This design was run with modified .lib files in place of the original ASAP7 PDK's. Gate delays, capacitances and power were changed (see the excerpt below), so these are not the results of the original ASAP7. The PDK's .lef, .gds and wire RC files are unchanged.

[config.mk]
export PLATFORM = asap7
export DESIGN_NAME = switch_hex_debounce
export DESIGN_NICKNAME = d
export VERILOG_FILES = /design/src/rtl/switch_hex_debounce.sv
export SDC_FILE = /design/constraint.sdc
export NUM_CORES = 1
export LEC_CHECK = 0
export ABC_AREA = 1
export BC_NLDM_LIB_FILES = /design/modified/asap7sc7p5t_AO_RVT_FF_nldm_211120.lib /design/modified/asap7sc7p5t_INVBUF_RVT_FF_nldm_220122.lib /design/modified/asap7sc7p5t_OA_RVT_FF_nldm_211120.lib /design/modified/asap7sc7p5t_SIMPLE_RVT_FF_nldm_211120.lib /design/modified/asap7sc7p5t_SEQ_RVT_FF_nldm_220123.lib
export BUFFER_PORTS_ARGS = -buffer_cell BUFx3_ASAP7_75t_R
export CAP_MARGIN = 20
export CORE_MARGIN = 0.5
export CORE_UTILIZATION = 40
export CORNER = BC
export DETAILED_ROUTE_END_ITERATION = 10
export SKIP_LAST_GASP = 1
export SLEW_MARGIN = 20
export SYNTH_ARGS = -nofsm -noshare
export SYNTH_HDL_FRONTEND = slang
export SYNTH_SLANG_ARGS = --single-unit
[constraint.sdc]
# times in ps, capacitances in fF
create_clock -name CLOCK_50 -period 805 [get_ports CLOCK_50]
set_clock_uncertainty 20 [all_clocks]
set_input_delay 161 -clock CLOCK_50 [delete_from_list [all_inputs] [get_ports CLOCK_50]]
set_output_delay 161 -clock CLOCK_50 [all_outputs]
set_load 2 [all_outputs]
[src/rtl/switch_hex_debounce.sv]
// switch_hex_debounce: synchronise and debounce NUM_CH slide switches onto LEDs and active-low 7-segment digits
//   CLOCK_50 : system clock, all state on the rising edge
//   RESET    : asynchronous active-high reset
//   SW       : raw switch levels, asynchronous to CLOCK_50
//   MODE     : 0 = digits show debounced state, 1 = digits show 4-bit rising-edge count
//   CLR_CNT  : synchronous clear of every edge counter
//   LEDR     : debounced switch state, bit i = channel i
//   HEX      : byte i = HEX[8*i+7:8*i] = {dp, g..a}, active-low
//   Optional: define SWHEX_DP_PULSE_EN to light each digit's DP for PULSE_CYCLES after a debounced transition
module switch_hex_debounce #(
    parameter int NUM_CH          = 6,
    parameter int DEBOUNCE_CYCLES = 500000,
    parameter int PULSE_CYCLES    = 12500000
) (
    input  logic                CLOCK_50,
    input  logic                RESET,
    input  logic [NUM_CH-1:0]   SW,
    input  logic                MODE,
    input  logic                CLR_CNT,
    output logic [NUM_CH-1:0]   LEDR,
    output logic [8*NUM_CH-1:0] HEX
);
    localparam int CW = $clog2(DEBOUNCE_CYCLES);
    // Segment patterns g..a (plus DP off) for 0..F, digit 0 in the lowest byte
    localparam logic [127:0] SEG = 128'h8E86A1C6_83889080_F8829299_B0A4F9C0;

    logic [NUM_CH-1:0]   sync1_q, sync2_q, stable_q, stable_d, dp;
    logic [CW-1:0]       db_q [NUM_CH];
    logic [CW-1:0]       db_d [NUM_CH];
    logic [3:0]          cnt_q [NUM_CH];
    logic [3:0]          cnt_d [NUM_CH];
    logic [8*NUM_CH-1:0] hex_q, hex_d;

    // Any cycle of agreement with the accepted level restarts the stability count
    always_comb begin
        stable_d = stable_q;
        for (int i = 0; i < NUM_CH; i++) begin
            db_d[i] = '0;
            if (sync2_q[i] != stable_q[i]) begin
                if (db_q[i] == CW'(DEBOUNCE_CYCLES - 1)) stable_d[i] = sync2_q[i];
                else db_d[i] = db_q[i] + 1'b1;
            end
            cnt_d[i] = CLR_CNT ? 4'd0 : (stable_d[i] && !stable_q[i]) ? cnt_q[i] + 4'd1 : cnt_q[i];
        end
    end

    always_comb begin
        hex_d = '1;
        for (int i = 0; i < NUM_CH; i++)
            hex_d[8*i +: 8] = {dp[i], MODE ? SEG[{cnt_q[i], 3'b000} +: 7] : (stable_q[i] ? 7'h79 : 7'h40)};
    end

`ifdef SWHEX_DP_PULSE_EN
    localparam int PW = $clog2(PULSE_CYCLES + 1);

    logic [PW-1:0] pulse_q [NUM_CH];
    logic [PW-1:0] pulse_d [NUM_CH];

    // DP is lit on the transition edge itself and while the reloaded window runs down
    always_comb begin
        dp = '1;
        for (int i = 0; i < NUM_CH; i++) begin
            pulse_d[i] = (stable_d[i] != stable_q[i]) ? PW'(PULSE_CYCLES - 1) :
                         (pulse_q[i] != '0) ? pulse_q[i] - 1'b1 : pulse_q[i];
            dp[i] = (stable_d[i] == stable_q[i]) && (pulse_q[i] == '0);
        end
    end

    always_ff @(posedge CLOCK_50 or posedge RESET) begin
        if (RESET) begin
            for (int i = 0; i < NUM_CH; i++) pulse_q[i] <= '0;
        end else begin
            pulse_q <= pulse_d;
        end
    end
`else
    // PULSE_CYCLES only matters when the pulse feature is built in
    logic unused_pulse;
    assign unused_pulse = ^PULSE_CYCLES;
    assign dp = '1;
`endif

    always_ff @(posedge CLOCK_50 or posedge RESET) begin
        if (RESET) begin
            sync1_q  <= '0;
            sync2_q  <= '0;
            stable_q <= '0;
            hex_q    <= {NUM_CH{8'hC0}};
            for (int i = 0; i < NUM_CH; i++) begin
                db_q[i]  <= '0;
                cnt_q[i] <= '0;
            end
        end else begin
            sync1_q  <= SW;
            sync2_q  <= sync1_q;
            stable_q <= stable_d;
            hex_q    <= hex_d;
            db_q     <= db_d;
            cnt_q    <= cnt_d;
        end
    end

    assign LEDR = stable_q;
    assign HEX  = hex_q;
endmodule

[asap7_excerpts/config.mk]
# Excerpt of asap7/config.mk
# A value set with ?= is a default, which the design's own settings replace.
export DONT_USE_CELLS          = *x1p*_ASAP7* *xp*_ASAP7*
export DONT_USE_CELLS          += SDF* ICG*
export MIN_ROUTING_LAYER       ?= M2
export MIN_CLK_ROUTING_LAYER   ?= M4
export MAX_ROUTING_LAYER       ?= M7
[asap7_excerpts/tech.lef]
# Excerpt of asap7/lef/asap7_tech_1x_201209.lef
LAYER M2
  TYPE ROUTING ;
  DIRECTION HORIZONTAL ;
  WIDTH 0.018 ;
  PITCH 0.045 0.036 ;
END M2
LAYER M3
  TYPE ROUTING ;
  DIRECTION VERTICAL ;
  PITCH 0.036 ;
  WIDTH 0.018 ;
END M3
LAYER M4
  TYPE ROUTING ;
  DIRECTION HORIZONTAL ;
  PITCH 0.048 ;
  WIDTH 0.024 ;
END M4
LAYER M5
  TYPE ROUTING ;
  DIRECTION VERTICAL ;
  PITCH 0.048 ;
  WIDTH 0.024 ;
END M5
LAYER M6
  TYPE ROUTING ;
  DIRECTION HORIZONTAL ;
  PITCH 0.064 ;
  WIDTH 0.032 ;
END M6
LAYER M7
  TYPE ROUTING ;
  DIRECTION VERTICAL ;
  PITCH 0.064 ;
  WIDTH 0.032 ;
  TYPE ROUTING ;
  DIRECTION VERTICAL ;
END M7
# Excerpt of asap7/lef/asap7sc7p5t_28_R_1x_220121a.lef
SITE asap7sc7p5t
  CLASS CORE ;
  SIZE 0.054 BY 0.270 ;
END asap7sc7p5t
[asap7_excerpts/setRC.tcl]
# Excerpt of asap7/setRC.tcl
# kohm/um and fF/um, for estimates until the routed wires are extracted.
set_layer_rc -layer M2 -resistance 4.62311E-02 -capacitance 1.84542E-01
set_layer_rc -layer M3 -resistance 3.63251E-02 -capacitance 1.53955E-01
set_layer_rc -layer M4 -resistance 2.03083E-02 -capacitance 1.89434E-01
set_layer_rc -layer M5 -resistance 1.93005E-02 -capacitance 1.71593E-01
set_layer_rc -layer M6 -resistance 1.18619E-02 -capacitance 1.76146E-01
set_layer_rc -layer M7 -resistance 1.25311E-02 -capacitance 1.47030E-01
set_wire_rc -signal -resistance 3.23151E-02 -capacitance 1.73323E-01
set_wire_rc -clock -resistance 5.13971E-02 -capacitance 1.44549E-01
[asap7_excerpts/modified/cells.lib]
/* modified .lib (not the original values) */
/* An excerpt, not the whole library; the values are the modified ones that the flow read. It holds,
   for a selection of cell families, the type with the most instances after synthesis of run 1. It
   also covers part of the worst setup path after layout of run 1. Delay tables are given for some
   arcs of that path, cut to the rows and columns near its slews and loads. Further tables are
   examples, with their first few index points only. All files have the units and conditions of the
   first. Everything else is left out. */
/* /design/modified/asap7sc7p5t_AO_RVT_FF_nldm_211120.lib (modified) */
library (asap7sc7p5t_AO_RVT_FF_nldm_211120) {
  delay_model : table_lookup;
  capacitive_load_unit (1,ff);
  leakage_power_unit : "1pW";
  time_unit : "1ps";
  voltage_unit : "1V";
  input_threshold_pct_fall : 50;
  input_threshold_pct_rise : 50;
  nom_voltage : 0.77;
  output_threshold_pct_fall : 50;
  output_threshold_pct_rise : 50;
  slew_lower_threshold_pct_fall : 10;
  slew_lower_threshold_pct_rise : 10;
  slew_upper_threshold_pct_fall : 90;
  slew_upper_threshold_pct_rise : 90;
  lu_table_template (delay_template_7x7_x1) {
    variable_1 : input_net_transition;
    variable_2 : total_output_net_capacitance;
  }
  cell (AOI21x1_ASAP7_75t_R) {
    area : 0.11664;
    leakage_power () {
      value : 92.1036;
    }
    pin (Y) {
      direction : output;
      function : "(!A1 * !B) + (!A2 * !B)";
      timing () {
        related_pin : "A1";
        timing_sense : negative_unate;
        timing_type : combinational;
        cell_rise (delay_template_7x7_x1) {
          index_1 ("5, 10, 20");
          index_2 ("0.36, 0.72");
          values ( \
            "4.71483, 5.53345", \
            "5.4576, 6.36765", \
            "6.47382, 7.52171" \
          );
        }
      }
    }
    pin (A1) {
      direction : input;
      capacitance : 1.1902;
      rise_capacitance : 1.17435;
      fall_capacitance : 1.1902;
    }
    pin (A2) {
      direction : input;
      capacitance : 1.04618;
      rise_capacitance : 1.04529;
      fall_capacitance : 1.04618;
    }
    pin (B) {
      direction : input;
      capacitance : 1.19196;
      rise_capacitance : 1.19196;
      fall_capacitance : 1.18956;
    }
  }
}
/* /design/modified/asap7sc7p5t_INVBUF_RVT_FF_nldm_220122.lib (modified) */
library (asap7sc7p5t_INVBUF_RVT_FF_nldm_211120) {
  lu_table_template (delay_template_7x7_x1) {
    variable_1 : input_net_transition;
    variable_2 : total_output_net_capacitance;
  }
  cell (BUFx2_ASAP7_75t_R) {
    area : 0.0729;
    leakage_power () {
      value : 54.7965;
    }
    pin (Y) {
      direction : output;
      function : "A";
    }
    pin (A) {
      direction : input;
      capacitance : 0.588583;
      rise_capacitance : 0.588583;
      fall_capacitance : 0.58824;
    }
  }
  cell (BUFx3_ASAP7_75t_R) {
    area : 0.08748;
    pin (Y) {
      direction : output;
      function : "A";
      timing () {
        related_pin : "A";
        timing_sense : positive_unate;
        timing_type : combinational;
        cell_rise (delay_template_7x7_x1) {
          index_1 ("20, 40");
          index_2 ("1.44, 2.88, 5.76");
          values ( \
            "18.1993, 20.1193, 23.4536", \
            "22.3065, 24.2978, 27.6696" \
          );
        }
      }
    }
    pin (A) {
      direction : input;
      capacitance : 0.707383;
      rise_capacitance : 0.707233;
      fall_capacitance : 0.707383;
    }
  }
  cell (INVx1_ASAP7_75t_R) {
    area : 0.04374;
    leakage_power () {
      value : 30.6592;
    }
    pin (Y) {
      direction : output;
      function : "!A";
      timing () {
        related_pin : "A";
        timing_sense : negative_unate;
        timing_type : combinational;
        cell_rise (delay_template_7x7_x1) {
          index_1 ("20, 40");
          index_2 ("2.88, 5.76");
          values ( \
            "15.2706, 22.494", \
            "20.3687, 29.0782" \
          );
        }
      }
    }
    pin (A) {
      direction : input;
      capacitance : 0.847808;
      rise_capacitance : 0.847761;
      fall_capacitance : 0.847808;
    }
  }
}
/* /design/modified/asap7sc7p5t_OA_RVT_FF_nldm_211120.lib (modified) */
library (asap7sc7p5t_OA_RVT_FF_nldm_211120) {
  lu_table_template (delay_template_7x7_x1) {
    variable_1 : input_net_transition;
    variable_2 : total_output_net_capacitance;
  }
  cell (OAI21x1_ASAP7_75t_R) {
    area : 0.11664;
    leakage_power () {
      value : 69.5967;
    }
    pin (Y) {
      direction : output;
      function : "(!A1 * !A2) + (!B)";
      timing () {
        related_pin : "A1";
        timing_sense : negative_unate;
        timing_type : combinational;
        cell_rise (delay_template_7x7_x1) {
          index_1 ("5, 10");
          index_2 ("0.72, 1.44, 2.88");
          values ( \
            "7.31914, 9.15844, 12.7171", \
            "8.76434, 10.5748, 14.1444" \
          );
        }
      }
    }
    pin (A1) {
      direction : input;
      capacitance : 1.35074;
      rise_capacitance : 1.35074;
      fall_capacitance : 1.33516;
    }
    pin (A2) {
      direction : input;
      capacitance : 1.17602;
      rise_capacitance : 1.17459;
      fall_capacitance : 1.17602;
    }
    pin (B) {
      direction : input;
      capacitance : 1.50299;
      rise_capacitance : 1.50231;
      fall_capacitance : 1.50299;
    }
  }
}
/* /design/modified/asap7sc7p5t_SIMPLE_RVT_FF_nldm_211120.lib (modified) */
library (asap7sc7p5t_SIMPLE_RVT_FF_nldm_250407) {
  lu_table_template (delay_template_7x7) {
    variable_1 : input_net_transition;
    variable_2 : total_output_net_capacitance;
  }
  power_lut_template (power_template_7x7) {
    variable_1 : input_transition_time;
    variable_2 : total_output_net_capacitance;
  }
  cell (AND3x1_ASAP7_75t_R) {
    area : 0.08748;
    cell_leakage_power : 54.81;
    leakage_power () {
      value : 54.81;
    }
    pin (Y) {
      direction : output;
      function : "(A * B * C)";
      timing () {
        related_pin : "A";
        timing_sense : positive_unate;
        timing_type : combinational;
        cell_rise (delay_template_7x7) {
          index_1 ("5, 10, 20");
          index_2 ("0.72, 1.44, 2.88");
          values ( \
            "16.0344, 18.6404, 23.0903", \
            "17.3127, 19.9042, 24.3472", \
            "19.8466, 22.4517, 26.9087" \
          );
        }
      }
    }
    pin (A) {
      direction : input;
      capacitance : 0.855852;
      rise_capacitance : 0.854673;
      fall_capacitance : 0.855852;
    }
    pin (B) {
      direction : input;
      capacitance : 0.802306;
      rise_capacitance : 0.802306;
      fall_capacitance : 0.787672;
    }
    pin (C) {
      direction : input;
      capacitance : 0.845496;
      rise_capacitance : 0.845496;
      fall_capacitance : 0.829856;
    }
  }
  cell (NAND2x1_ASAP7_75t_R) {
    area : 0.08748;
    cell_leakage_power : 73.753;
    leakage_power () {
      value : 73.753;
    }
    pin (Y) {
      direction : output;
      function : "(!A) + (!B)";
      timing () {
        related_pin : "A";
        timing_sense : negative_unate;
        timing_type : combinational;
        cell_rise (delay_template_7x7) {
          index_1 ("5, 10, 20");
          index_2 ("0.72, 1.44");
          values ( \
            "5.81621, 7.3179", \
            "7.04549, 8.55615", \
            "9.22072, 11.0182" \
          );
        }
      }
      internal_power () {
        related_pin : "B";
        rise_power (power_template_7x7) {
          index_1 ("5, 10");
          index_2 ("0.72, 1.44, 2.88");
          values ( \
            "0.274532, 0.300152, 0.323594", \
            "0.250389, 0.272617, 0.298472" \
          );
        }
      }
    }
    pin (A) {
      direction : input;
      capacitance : 0.949502;
      rise_capacitance : 0.949502;
      fall_capacitance : 0.919873;
    }
    pin (B) {
      direction : input;
      capacitance : 0.950884;
      rise_capacitance : 0.949467;
      fall_capacitance : 0.950884;
    }
  }
  cell (NOR2x1_ASAP7_75t_R) {
    area : 0.08748;
    cell_leakage_power : 53.6713;
    leakage_power () {
      value : 53.6713;
    }
    pin (Y) {
      direction : output;
      function : "(!A * !B)";
      timing () {
        related_pin : "A";
        timing_sense : negative_unate;
        timing_type : combinational;
        cell_rise (delay_template_7x7) {
          index_1 ("5, 10");
          index_2 ("0.72, 1.44, 2.88");
          values ( \
            "6.93307, 8.86336, 12.6387", \
            "8.1784, 10.1703, 13.9646" \
          );
        }
      }
      internal_power () {
        related_pin : "B";
        rise_power (power_template_7x7) {
          index_1 ("5, 10, 20");
          index_2 ("0.72, 1.44, 2.88");
          values ( \
            "0.489533, 0.500846, 0.509945", \
            "0.476955, 0.486336, 0.4987", \
            "0.474732, 0.479492, 0.487377" \
          );
        }
      }
    }
    pin (A) {
      direction : input;
      capacitance : 1.1657;
      rise_capacitance : 1.12644;
      fall_capacitance : 1.1657;
    }
    pin (B) {
      direction : input;
      capacitance : 1.18148;
      rise_capacitance : 1.18148;
      fall_capacitance : 1.17939;
    }
  }
  cell (OR4x1_ASAP7_75t_R) {
    area : 0.10206;
    cell_leakage_power : 60.0953;
    leakage_power () {
      value : 60.0953;
    }
    pin (Y) {
      direction : output;
      function : "(A) + (B) + (C) + (D)";
      timing () {
        related_pin : "A";
        timing_sense : positive_unate;
        timing_type : combinational;
        cell_rise (delay_template_7x7) {
          index_1 ("5, 10, 20");
          index_2 ("0.72, 1.44");
          values ( \
            "6.34353, 7.6533", \
            "7.24991, 8.56126", \
            "8.49933, 9.83682" \
          );
        }
      }
    }
    pin (A) {
      direction : input;
      capacitance : 0.702915;
      rise_capacitance : 0.702915;
      fall_capacitance : 0.701257;
    }
    pin (B) {
      direction : input;
      capacitance : 0.6566;
      rise_capacitance : 0.644294;
      fall_capacitance : 0.6566;
    }
    pin (C) {
      direction : input;
      capacitance : 0.655197;
      rise_capacitance : 0.641643;
      fall_capacitance : 0.655197;
    }
    pin (D) {
      direction : input;
      capacitance : 0.674574;
      rise_capacitance : 0.659837;
      fall_capacitance : 0.674574;
    }
  }
  cell (TIEHIx1_ASAP7_75t_R) {
    area : 0.04374;
    cell_leakage_power : 0.830252;
    leakage_power () {
      value : 0.830252;
    }
    pin (H) {
      direction : output;
      function : "1";
    }
  }
  cell (XOR2x2_ASAP7_75t_R) {
    area : 0.16038;
    cell_leakage_power : 165.606;
    leakage_power () {
      value : 165.606;
    }
    pin (Y) {
      direction : output;
      function : "(A * !B) + (!A * B)";
      timing () {
        related_pin : "A";
        timing_sense : non_unate;
        timing_type : combinational;
        cell_rise (delay_template_7x7) {
          index_1 ("5, 10, 20");
          index_2 ("1.44, 2.88, 5.76");
          values ( \
            "15.4908, 17.2245, 20.1757", \
            "16.4748, 18.2112, 21.1619", \
            "18.1861, 19.924, 22.8765" \
          );
        }
      }
    }
    pin (A) {
      direction : input;
      capacitance : 1.27466;
      rise_capacitance : 1.17596;
      fall_capacitance : 1.27466;
    }
    pin (B) {
      direction : input;
      capacitance : 1.38463;
      rise_capacitance : 1.38463;
      fall_capacitance : 1.37626;
    }
  }
}
/* /design/modified/asap7sc7p5t_SEQ_RVT_FF_nldm_220123.lib (modified) */
library (asap7sc7p5t_SEQ_RVT_FF_nldm_220123) {
  lu_table_template (delay_template_7x7) {
    variable_1 : input_net_transition;
    variable_2 : total_output_net_capacitance;
  }
  power_lut_template (passive_power_template_7x1) {
    variable_1 : input_transition_time;
  }
  cell (DFFASRHQNx1_ASAP7_75t_R) {
    area : 0.37908;
    leakage_power () {
      value : 184.951;
    }
    pin (QN) {
      direction : output;
      function : "IQN";
      timing () {
        related_pin : "CLK";
        timing_sense : non_unate;
        timing_type : rising_edge;
        cell_fall (delay_template_7x7) {
          index_1 ("10, 20, 40");
          index_2 ("2.88, 5.76");
          values ( \
            "33.8061, 40.5474", \
            "35.7694, 42.511", \
            "38.6657, 45.4128" \
          );
        }
      }
    }
    pin (CLK) {
      direction : input;
      capacitance : 0.598751;
      rise_capacitance : 0.598751;
      fall_capacitance : 0.59852;
      internal_power () {
        when : "(!D * !RESETN * !SETN * !QN)";
        rise_power (passive_power_template_7x1) {
          index_1 ("5, 10");
          values ( \
            "0.317775, 0.313177" \
          );
        }
      }
    }
    pin (D) {
      direction : input;
      capacitance : 0.741881;
      rise_capacitance : 0.741881;
      fall_capacitance : 0.738408;
    }
    pin (RESETN) {
      direction : input;
      capacitance : 0.955462;
      rise_capacitance : 0.955462;
      fall_capacitance : 0.952361;
    }
    pin (SETN) {
      direction : input;
      capacitance : 1.38571;
      rise_capacitance : 1.38291;
      fall_capacitance : 1.38571;
    }
    ff (IQN,IQNN) {
      clear : "!SETN";
      clocked_on : "CLK";
      next_state : "!D";
      preset : "!RESETN";
    }
  }
}
# results with the modified .lib
; Cells and area after synthesis of run 1, for the excerpt's cell types
[synth_cells_by_type]
columns = cell, n, area_um2
row1 = NAND2x1, 278, 24.319
row2 = DFFASRHQNx1, 198, 75.058
row3 = INVx1, 187, 8.179
row4 = NOR2x1, 136, 11.897
row5 = OR4x1, 88, 8.981
row6 = AOI21x1, 61, 7.115
row7 = AND3x1, 55, 4.811
row8 = BUFx2, 40, 2.916
row9 = OAI21x1, 30, 3.499
row10 = XOR2x2, 24, 3.849
row11 = BUFx3, 13, 1.137
row12 = TIEHIx1, 1, 0.044
row13 = other types (25), 281, 30.531
row14 = all cells, 1392, 182.337

; Worst setup path after layout of run 1, arc by arc
; Loads are pin plus wire capacitance. Wire resistance can move a delay away from a plain table lookup.
[layout_launch]
path_kind = register to output
launch_clock_arrival_ps = 76.7
[layout_arcs]
columns = cell, arc, edge_in_out, wire_delay_in_ps, in_slew_ps, fanout, output_load_fF, arc_delay_ps, t_out_ps
row1 = DFFASRHQNx1, CLK->QN, rise->fall, 0.0, 15.7, 3, 3.80, 36.9, 113.6
row2 = INVx1, A->Y, fall->rise, 0.4, 22.9, 3, 3.23, 16.8, 130.8
row3 = BUFx3, A->Y, rise->rise, 0.5, 23.1, 1, 2.13, 19.7, 150.9
[layout_path_end]
arrival_ps = 151.1
t_required_ps = 624.0
setup_slack_ps = 472.9

# results with the modified .lib
==> results of run 1 <==
==> area by class of cell <==
| type | instances | area, µm² | share of cell area, % |
|---|---|---|---|
| multi-input cells | 939 | 93.4 | 45.9 |
| repair buffers | 63 | 6.07 | 2.98 |
| flip-flops and latches | 198 | 75.1 | 36.9 |
| inverters | 195 | 8.81 | 4.33 |
| well taps | 156 | 4.55 | 2.24 |
| clock inverters | 12 | 1.11 | 0.545 |
| clock buffers | 19 | 5.53 | 2.72 |
| tie cells | 204 | 8.92 | 4.39 |
==> state kept, by name (all words and copies together) (netlist names) <==
| register | flops |
|---|---|
| LEDR | 6 |
| db_q | 114 |
| sync2_q | 6 |
| sync1_q | 6 |
| cnt_q | 24 |
| HEX | 42 |
==> worst max-delay path: cells and delay by family (launching register included) <==
family	cells	cell delay, ps
buffers and inverters	2	36
flip-flops	1	37
==> kinds of logic (layout without fill, tap and decap cells) <==
group | after synthesis | in the layout | share of synthesized area [%]
other | 1 | 204 | 0.0240
AOI/OAI and AO/OA | 170 | 170 | 10.2
DFF | 198 | 198 | 41.2
and+or+nand+nor | 736 | 736 | 38.1
buffers and inverters | 254 | 289 | 7.60
xor gates and xnor gates | 33 | 33 | 2.90
==> cell usage after synthesis, drive strengths merged <==
master | number | area share [%]
AND2 | 13 | 0.62
AND3 | 55 | 2.6
AO21 | 43 | 2.1
AO221 | 6 | 0.48
AO32 | 6 | 0.38
AOI21 | 61 | 3.9
BUF | 59 | 2.8
DFFASRHQN | 198 | 41
INV | 195 | 4.8
NAND2 | 281 | 14
NAND3 | 28 | 2.5
NOR2 | 143 | 7.1
NOR3 | 2 | 0.18
OA21 | 17 | 0.95
OA211 | 1 | 0.064
OAI21 | 30 | 1.9
OAI22 | 6 | 0.48
OR2 | 85 | 4.2
OR3 | 21 | 1.0
OR4 | 89 | 5.0
OR5 | 19 | 1.2
TIEHI | 1 | 0.024
XNOR2 | 9 | 0.79
XOR2 | 24 | 2.1
==> through the flow <==
stage	area (µm²)	utilization, %	setup slack, ps
6_report	203	45.4	473
5_1_grt	203	45.4	465
4_1_cts	203	45.4	468
3_5_place_dp	197	43.9	451
3_3_place_gp	196	43.7	421
2_1_floorplan	191	-	70.9
==> final timing paths <==
kind	from	slack [ps]	depth (start not counted)	endpoint
max	LEDR[1]$_DFF_PP0_	473	2	LEDR[1]
min	sync1_q[0]$_DFF_PP0_	2	1	sync2_q[0]$_DFF_PP0_
max reg2reg	db_q[76]$_DFF_PP0_	617	7	db_q[92]$_DFF_PP0_
min reg2reg	sync1_q[0]$_DFF_PP0_	2	1	sync2_q[0]$_DFF_PP0_
max in group asynchronous	RESET	557	3	HEX[6]$_DFF_PP1_
min in group asynchronous	RESET	94	2	HEX[41]$_DFF_PP0_
==> power groups by stage <==
stage | clock network [mW] | logic, mW | registers (mW)
2_1_floorplan | 0 | 0.0762 | 0.235
3_3_place_gp | 0 | 0.0819 | 0.240
3_5_place_dp | 0 | 0.0830 | 0.240
4_1_cts | 0.334 | 0.0832 | 0.235
5_1_grt | 0.346 | 0.0882 | 0.235
6_report | 0.329 | 0.0829 | 0.234
==> per-layer routing <==
| layer | GRT usage (%) | wire length (µm) |
|---|---|---|
| M2 | 19.7 | 1370 |
| M3 | 16.0 | 1600 |
| M4 | 2.29 | 199 |
| M5 | 1.56 | 47 |
| M6 | 0 | 0 |
| M7 | 0 | 0 |
==> results.json, run 1 <==
{
  "outcome": "finished clean",
  "fp.dieW_um": 22.4,
  "mostFrequentLayoutCell": "NAND2x1",
  "relSlewSlack_pct": 62.1,
  "max_freq_mhz": 3010,
  "syn-instance-count": 1392,
  "p_int_mw": 0.394,
  "vias_per_cell": 6.72,
  "grt_start_max_net_pins": 56,
  "cts_made_buffers": 17,
  "cts_setup_buffers": 0,
  "die-area_um2": 500,
  "first_global_vias": 11000,
  "fill_cells": 2372,
  "gp_congestion": 0.551,
  "syn_area_per_cell_um2": 0.131,
  "cts_tree": "done",
  "rows": 78,
  "final_layout_size_suffix_gt1_share_pct": 16.2,
  "io_pins": 64,
  "whs_ps": 1.73,
  "die_h_um": 22.4,
  "required_ps": 624,
  "drv_cap": 0,
  "area_growth_pct": 11.6,
  "synth_cell_types": 37,
  "rsz0062_at_grt": "false",
  "switchingPower_mw": 0.252,
  "worstPathArrival_ps": 151,
  "power.density_nw_per_um2": 3170,
  "post-route-min-period_ps": 332,
  "switching_share_pct": 39.0,
  "final_cell_mix": "NAND2x1 (278), TIEHIx1 (204), DFFASRHQNx1 (198)",
  "crit_path_max_incr_delay_ps": 37,
  "dp_cells": 1755,
  "core_region_area_um2": 448,
  "clock_sinks": 198,
  "setup_violations": 0,
  "vias": 12000,
  "start_util_pct": 40.7,
  "crit_fanout": 3,
  "grt_usage_pct": 8.05,
  "grt_pass1_wl_um": 5310,
  "worst_pin_slew_ps": 121,
  "cts_buffer_depth": 2,
  "antenna_left": 0,
  "period_share_pct": 41.3,
  "seq_power_share_pct": 36.3,
  "p_comb_share_pct": 12.8,
  "p_clk_share_pct": 50.9,
  "fin_tns_setup_ps": 0,
  "endpoint_kind": "output port",
  "final_max_slew_viol_count": 0,
  "postRouteWirelength_um": 3220,
  "ys_seq_elements": 198,
  "syn-cell-area_um2": 182,
  "cts_max_level": 4,
  "cp-start-kind": "flop",
  "cts_root_buf": "BUFx8",
  "hold_buffers": 0,
  "hpwl_um": 2410,
  "yosys_warnings": 1,
  "p_total_mw": 0.646,
  "critPathKind": "flop to output port",
  "drc": 0,
  "synth-seq-area-share_pct": 41.2,
  "ir_drop_mv": 2.67,
  "n_antenna_cell": 0,
  "port_buffers": 57,
  "clk_pin_slew_ps": 16,
  "wire_per_inst_um": 1.80,
  "hold_viol_final": 0,
  "leakagePower_nw": 94.8,
  "finalNonFillerCells": 1786,
  "cts_resized": 0,
  "hold_path.class": "flop to flop",
  "grt_overflow_total": 0,
  "drt_iter0_markers": 200,
  "finalNetCount": 1628,
  "insertion_delay_ps": 77,
  "first_pass_iters": 6,
  "crit_chain": "INVx1 > BUFx3",
  "critPathSlowestCell": "DFFASRHQNx1"
}
(Power assumes the default switching activity.)
==> run 2, diff against run 1 <==
clock period = 308 ps   (was 805 ps; I/O delays follow)
# results with the modified .lib
==> run 2 against run 1 <==
  * Routed wire length grew 2.5%
  * Sequential share of layout area shrank 0.41 points
  * Global-route usage grew 0.22 points
  * Cell count grew 1.6%
  * Critical endpoint is now LEDR[2]
  * Largest power group unchanged
  * Via count grew 0.87%
  * Die area is the same
==> results.json, run 2 (same netlist as run 1, synthesis figures left out) <==
{
  "dp_slack_ps": 94.0,
  "hold_path.class": "flop to flop",
  "cts_buffer_depth": 2,
  "r2r_cells": 8,
  "n_antenna_cell": 0,
  "clock_sinks": 198,
  "finalNetCount": 1656,
  "layout_setup_ws_ps": 75.2,
  "area_growth_pct": 12.8,
  "cts_tree": "done",
  "hp-start": "sync1_q[5]$_DFF_PP0_",
  "rows": 78,
  "hold_viol_final": 0,
  "grt_usage_pct": 8.27,
  "required_ps": 226,
  "relSlewSlack_pct": 63.6,
  "die-area_um2": 500,
  "r2r-start": "db_q[32]$_DFF_PP0_",
  "cts_made_buffers": 17,
  "start_util_pct": 40.7,
  "first_global_vias": 11300,
  "insertion_delay_ps": 76,
  "drv_cap": 0,
  "vias_per_cell": 6.67,
  "power.density_nw_per_um2": 8250,
  "drt_iter0_markers": 152,
  "first_pass_iters": 3,
  "cts_setup_buffers": 0,
  "final_layout_size_suffix_gt1_share_pct": 17.7,
  "rsz0062_at_grt": "false",
  "io_pins": 64,
  "endpoint_kind": "output port",
  "port_buffers": 57,
  "core_region_area_um2": 448,
  "max_freq_mhz": 4300,
  "wire_per_inst_um": 1.82,
  "outcome": "finished clean",
  "reg2reg_to": "db_q[36]$_DFF_PP0_",
  "grt_pass1_wl_um": 5440,
  "largest_reg_flops": 114,
  "cts_root_buf": "BUFx8",
  "drc": 0,
  "regMostFlops": "db_q",
  "worstPathArrival_ps": 151,
  "ir_drop_mv": 5.20,
  "fill_cells": 2350,
  "postRouteWirelength_um": 3300,
  "final_max_slew_viol_count": 0,
  "cts_max_level": 4,
  "grt_start_max_net_pins": 50,
  "crit_fanout": 3,
  "fp.dieW_um": 22.4,
  "mostFrequentLayoutCell": "NAND2x1",
  "min_to": "sync2_q[5]$_DFF_PP0_",
  "die_h_um": 22.4,
  "period_share_pct": 75.6,
  "hold_path_depth": 1,
  "gp_congestion": 0.585,
  "post-route-min-period_ps": 233,
  "final_cell_mix": "NAND2x1 (278), TIEHIx1 (204), DFFASRHQNx1 (198)",
  "vias": 12100,
  "cp-start-kind": "flop",
  "use_m2_pct": 19.8,
  "r2r_setup_slack_ps": 122,
  "antenna_left": 0,
  "leakagePower_nw": 95.5,
  "clk_pin_slew_ps": 15,
  "grt_use_m4_pct": 2.30,
  "hpwl_um": 2480,
  "critPathKind": "flop to output port",
  "fin_tns_setup_ps": 0,
  "grt_busiest_layer": "M2",
  "worst_pin_slew_ps": 116,
  "setup_violations": 0,
  "grt_overflow_total": 0,
  "grtUsagem3_pct": 16.7
}
run 2: cell count changes in the layout (fill, tap and decap cells not counted), sizes merged:
cell,delta
CKINVDC,+2
INV,-2
BUF,+29
run 2: per-layer routing:
layer | vias up | wire length [µm]
M7 | - | 0
M6 | 0 | 0
M5 | 0 | 51
M4 | 51 | 185
M3 | 408 | 1680
M2 | 6874 | 1380
M1 | 4777 | -
run 2: per-stage QoR:
step                power [mW]  std cells  hold WS (ps)  area [µm²]  utilization (%)
floorplan                0.812       1595          3.18         191                -
global placement         0.843       1761          3.52         197             44.0
detailed placement       0.845       1761          3.54         197             44.0
CTS                       1.72       1814        0.0268         206             45.9
global route              1.76       1815          2.25         206             45.9
finish                    1.70       1815          2.99         206             45.9
run 2: power by group:
part	leakage [nW]	switching, mW	internal, mW
Sequential	19.9	0.0293	0.583
Clock	4.28	0.474	0.388
Combinational	71.3	0.157	0.0649
Total	95.5	0.661	1.04
run 2: what timing repair did:
item,4_1_cts,5_1_grt
resized for setup,0,0
hold buffers,21,1
endpoints found under the setup margin,0,0
endpoints found under the hold margin,34,1
run 2: area by class of cell:
type	instances	area (µm²)	area share (%)
Clock buffer	20	5.63	2.74
Multi-Input combinational cell	939	93.4	45.4
Tap cell	156	4.55	2.21
Sequential cell	198	75.1	36.5
Clock inverter	12	1.47	0.716
Timing Repair Buffer	91	7.87	3.83
Tie cell	204	8.92	4.34
Inverter	195	8.82	4.29
run 2: how the worst max path moves through the flow:
stage / startpoint / end
detailed placement: CLR_CNT / cnt_q[13]$_DFFE_PP0P_
finish: LEDR[2]$_DFF_PP0_ / LEDR[2]
global placement: CLR_CNT / cnt_q[13]$_DFFE_PP0P_
CTS: LEDR[2]$_DFF_PP0_ / LEDR[2]
floorplan: RESET / HEX[14]$_DFF_PP1_
global route: LEDR[2]$_DFF_PP0_ / LEDR[2]
run 2: critical path: stages (launching register included):
cell and delay (ps):
DFFASRHQNx1 37, INVx1 18, BUFx3 20
==> run 3, diff against run 2 <==
ABC_AREA = 0   (was 1)
clock period = 200 ps   (was 308 ps; I/O delays follow)
# results with the modified .lib
==> run 3 against run 2 <==
  * Sequential share of layout area is 5.3 points higher
  * Synthesized cell count is 26% lower
  * Power is 24% higher
  * Combinational power hardly changed
  * Area after synthesis is 17% lower
  * Cell area is 13% lower
  * Via count is 18% lower
  * Clock power is 14% higher
  * Non-clock buffer count is 67 higher
  * Critical endpoint is now LEDR[4]
==> results.json, run 3 <==
{
  "grt_pass1_wl_um": 4180,
  "max_freq_mhz": 5100,
  "endpoint_kind": "output port",
  "async_flop_share_pct": 100,
  "n_antenna_cell": 0,
  "final_max_slew_viol_count": 0,
  "synth_most_common_cell": "DFFASRHQNx1",
  "worst_pin_slew_ps": 78.8,
  "area_growth_pct": 18.5,
  "syn_area_per_cell_um2": 0.147,
  "cts_max_level": 4,
  "vias_per_cell": 6.57,
  "hold_viol_final": 0,
  "finalNonFillerCells": 1515,
  "insertion_delay_ps": 77,
  "rows": 71,
  "die_h_um": 20.5,
  "wire_per_inst_um": 1.68,
  "grt_use_m4_pct": 1.65,
  "critPathSlowestCell": "DFFASRHQNx1",
  "final_layout_size_suffix_gt1_share_pct": 30.6,
  "worstPathArrival_ps": 136,
  "post-route-min-period_ps": 196,
  "crit_family": "flip-flops",
  "hpwl_um": 1780,
  "drt_iter0_markers": 219,
  "synth_top_area_cell": "DFFASRHQNx1",
  "p_total_mw": 2.10,
  "cp-start-kind": "flop",
  "regMostFlops": "db_q",
  "start_util_pct": 40.8,
  "cts_root_buf": "BUFx4",
  "crit_chain": "INVx2 > BUFx3",
  "p_comb_share_pct": 10.7,
  "grt_overflow_total": 0,
  "switching_share_pct": 37.1,
  "required_ps": 140,
  "clk_pin_slew_ps": 18,
  "synth_area_leaders": "DFFASRHQNx1 (50%), AND3x1 (6.2%), NAND2x1 (5.3%), AND2x2 (3.8%), OR3x1 (3.5%)",
  "port_buffers": 57,
  "power.density_nw_per_um2": 11700,
  "period_share_pct": 98.0,
  "mostFrequentLayoutCell": "TIEHIx1",
  "synth_xor_area_share_pct": 4.76,
  "synth_commonest_cells": "DFFASRHQNx1 (198), AND3x1 (107), INVx1 (107)",
  "ir_drop_mv": 5.58,
  "synth_compound_area_share_pct": 10.1,
  "cts_made_buffers": 17,
  "gp_congestion": 0.529,
  "leakagePower_nw": 79.1,
  "synth_top_area_share_pct": 49.5,
  "setup_violations": 0,
  "hold_path.class": "flop to flop",
  "grt_busiest_layer": "M2",
  "crit_fanout": 2,
  "io_pins": 64,
  "synth-seq-area-share_pct": 49.5,
  "seq_power_share_pct": 42.2,
  "yosys_warnings": 1,
  "critPathKind": "flop to output port",
  "postRouteWirelength_um": 2540,
  "clock_sinks": 198,
  "p_int_mw": 1.32,
  "syn-instance-count": 1032,
  "synth_ff_type": "DFFASRHQNx1",
  "relSlewSlack_pct": 75.4,
  "die-area_um2": 419,
  "ys_seq_elements": 198,
  "grt_start_max_net_pins": 35,
  "cts_tree": "done",
  "syn-cell-area_um2": 151,
  "drv_cap": 0,
  "use_m2_pct": 18.6,
  "drc": 0,
  "vias": 9955,
  "fp.dieW_um": 20.5,
  "first_global_vias": 8894,
  "synth_cell_types": 36,
  "core_region_area_um2": 372,
  "dp_cells": 1427,
  "crit_buf_inv": 2,
  "p_clk_share_pct": 47.0,
  "grt_usage_pct": 7.63,
  "switchingPower_mw": 0.779,
  "yosys.area_share.simple_pct": 29.5,
  "final_cell_mix": "TIEHIx1 (204), DFFASRHQNx1 (198), AND3x1 (107)",
  "synth_comb_area_leader": "simple AND/OR/NAND/NOR gates",
  "cts_buffer_depth": 2,
  "antenna_left": 0,
  "crit_path_max_incr_delay_ps": 35,
  "synthAdderAreaFrac_pct": 0.520,
  "finalNetCount": 1371,
  "grtUsagem3_pct": 15.2,
  "first_pass_iters": 5,
  "rsz0062_at_grt": "true",
  "largest_reg_flops": 114,
  "outcome": "finished clean"
}
[run 3: cell count changes after synthesis, moves of 26 or more]
cell	previous run	this run
AND3x1	55	107
AND2x2	13	66
NAND2x1	278	92
OR3x1	21	61
NOR2x1	136	42
OR2x2	82	46
OR4x1	88	39
NAND3x1	27	1
INVx1	187	107
AOI21x1	61	14
[run 3: kinds of logic (layout without fill, tap and decap cells)]
kind of cell	count (synthesis)	in the layout
and+or+nand+nor	489	489
buffers and inverters	158	296
DFF	198	198
other	1	204
AOI/OAI and AO/OA	135	135
adders and majority gates	6	6
xor gates and xnor gates	45	45
[run 3: what timing repair did]
item                                    CTS  global route
gates resized for setup                   8             3
endpoints found under the setup margin    6            12
pin swaps                                 0             2
setup buffers                            11             5
endpoints found under the hold margin   206             0
hold buffers                             41             0
[run 3: metrics by stage]
stage | instance area [µm²] | util [%] | worst slack, ps | hold WS, ps | TNS [ps]
2_1_floorplan | 160 | - | 4.36 | 3.18 | 0
3_3_place_gp | 170 | 45.8 | 7.79 | 3.29 | 0
3_5_place_dp | 170 | 45.8 | 7.06 | 3.76 | 0
4_1_cts | 179 | 48.1 | -4.30 | 0.861 | -4.30
5_1_grt | 179 | 48.3 | -5.24 | 2.49 | -17.6
6_report | 179 | 48.3 | 3.94 | 2.75 | 0
[run 3: metal layers]
layer	vias up	routed length [µm]
M1	3927	-
M2	5641	1070
M3	330	1280
M4	57	145
M5	0	49
M6	0	0
M7	-	0
[run 3: worst reg2reg max path, delay by kind of cell (launching register included)]
family	cells	stage delay [ps]
AND/OR/NAND/NOR	5	136
flip-flops	1	32
[run 3: layout make-up]
cell class / instances / area (µm²)
clock buffer: 21 / 3.79
fill: 1958 / 192
timing repair buffer: 158 / 14.0
tap: 142 / 4.14
sequential: 198 / 75.1
tie: 204 / 8.92
multi-input combinational: 675 / 68.0
clock inverter: 10 / 0.685
inverter: 107 / 4.83
[run 3: worst paths after layout]
path / depth (start not counted) / slack, ps / endpoint / start
max reg2reg: 5 / 6 / db_q[113]$_DFF_PP0_ / db_q[107]$_DFF_PP0_
max in group asynchronous: 5 / 100 / HEX[46]$_DFF_PP1_ / RESET
max: 2 / 4 / LEDR[4] / LEDR[4]$_DFF_PP0_
min in group asynchronous: 5 / 12 / cnt_q[3]$_DFFE_PP0P_ / RESET
min: 1 / 3 / sync2_q[0]$_DFF_PP0_ / sync1_q[0]$_DFF_PP0_
min reg2reg: 1 / 3 / sync2_q[0]$_DFF_PP0_ / sync1_q[0]$_DFF_PP0_
[run 3: power groups by stage]
stage	sequential [mW]	clock [mW]	combinational (mW)
2_1_floorplan	0.913	0	0.166
3_3_place_gp	0.911	0	0.212
3_5_place_dp	0.911	0	0.212
4_1_cts	0.887	1.01	0.226
5_1_grt	0.887	1.05	0.240
6_report	0.886	0.986	0.225
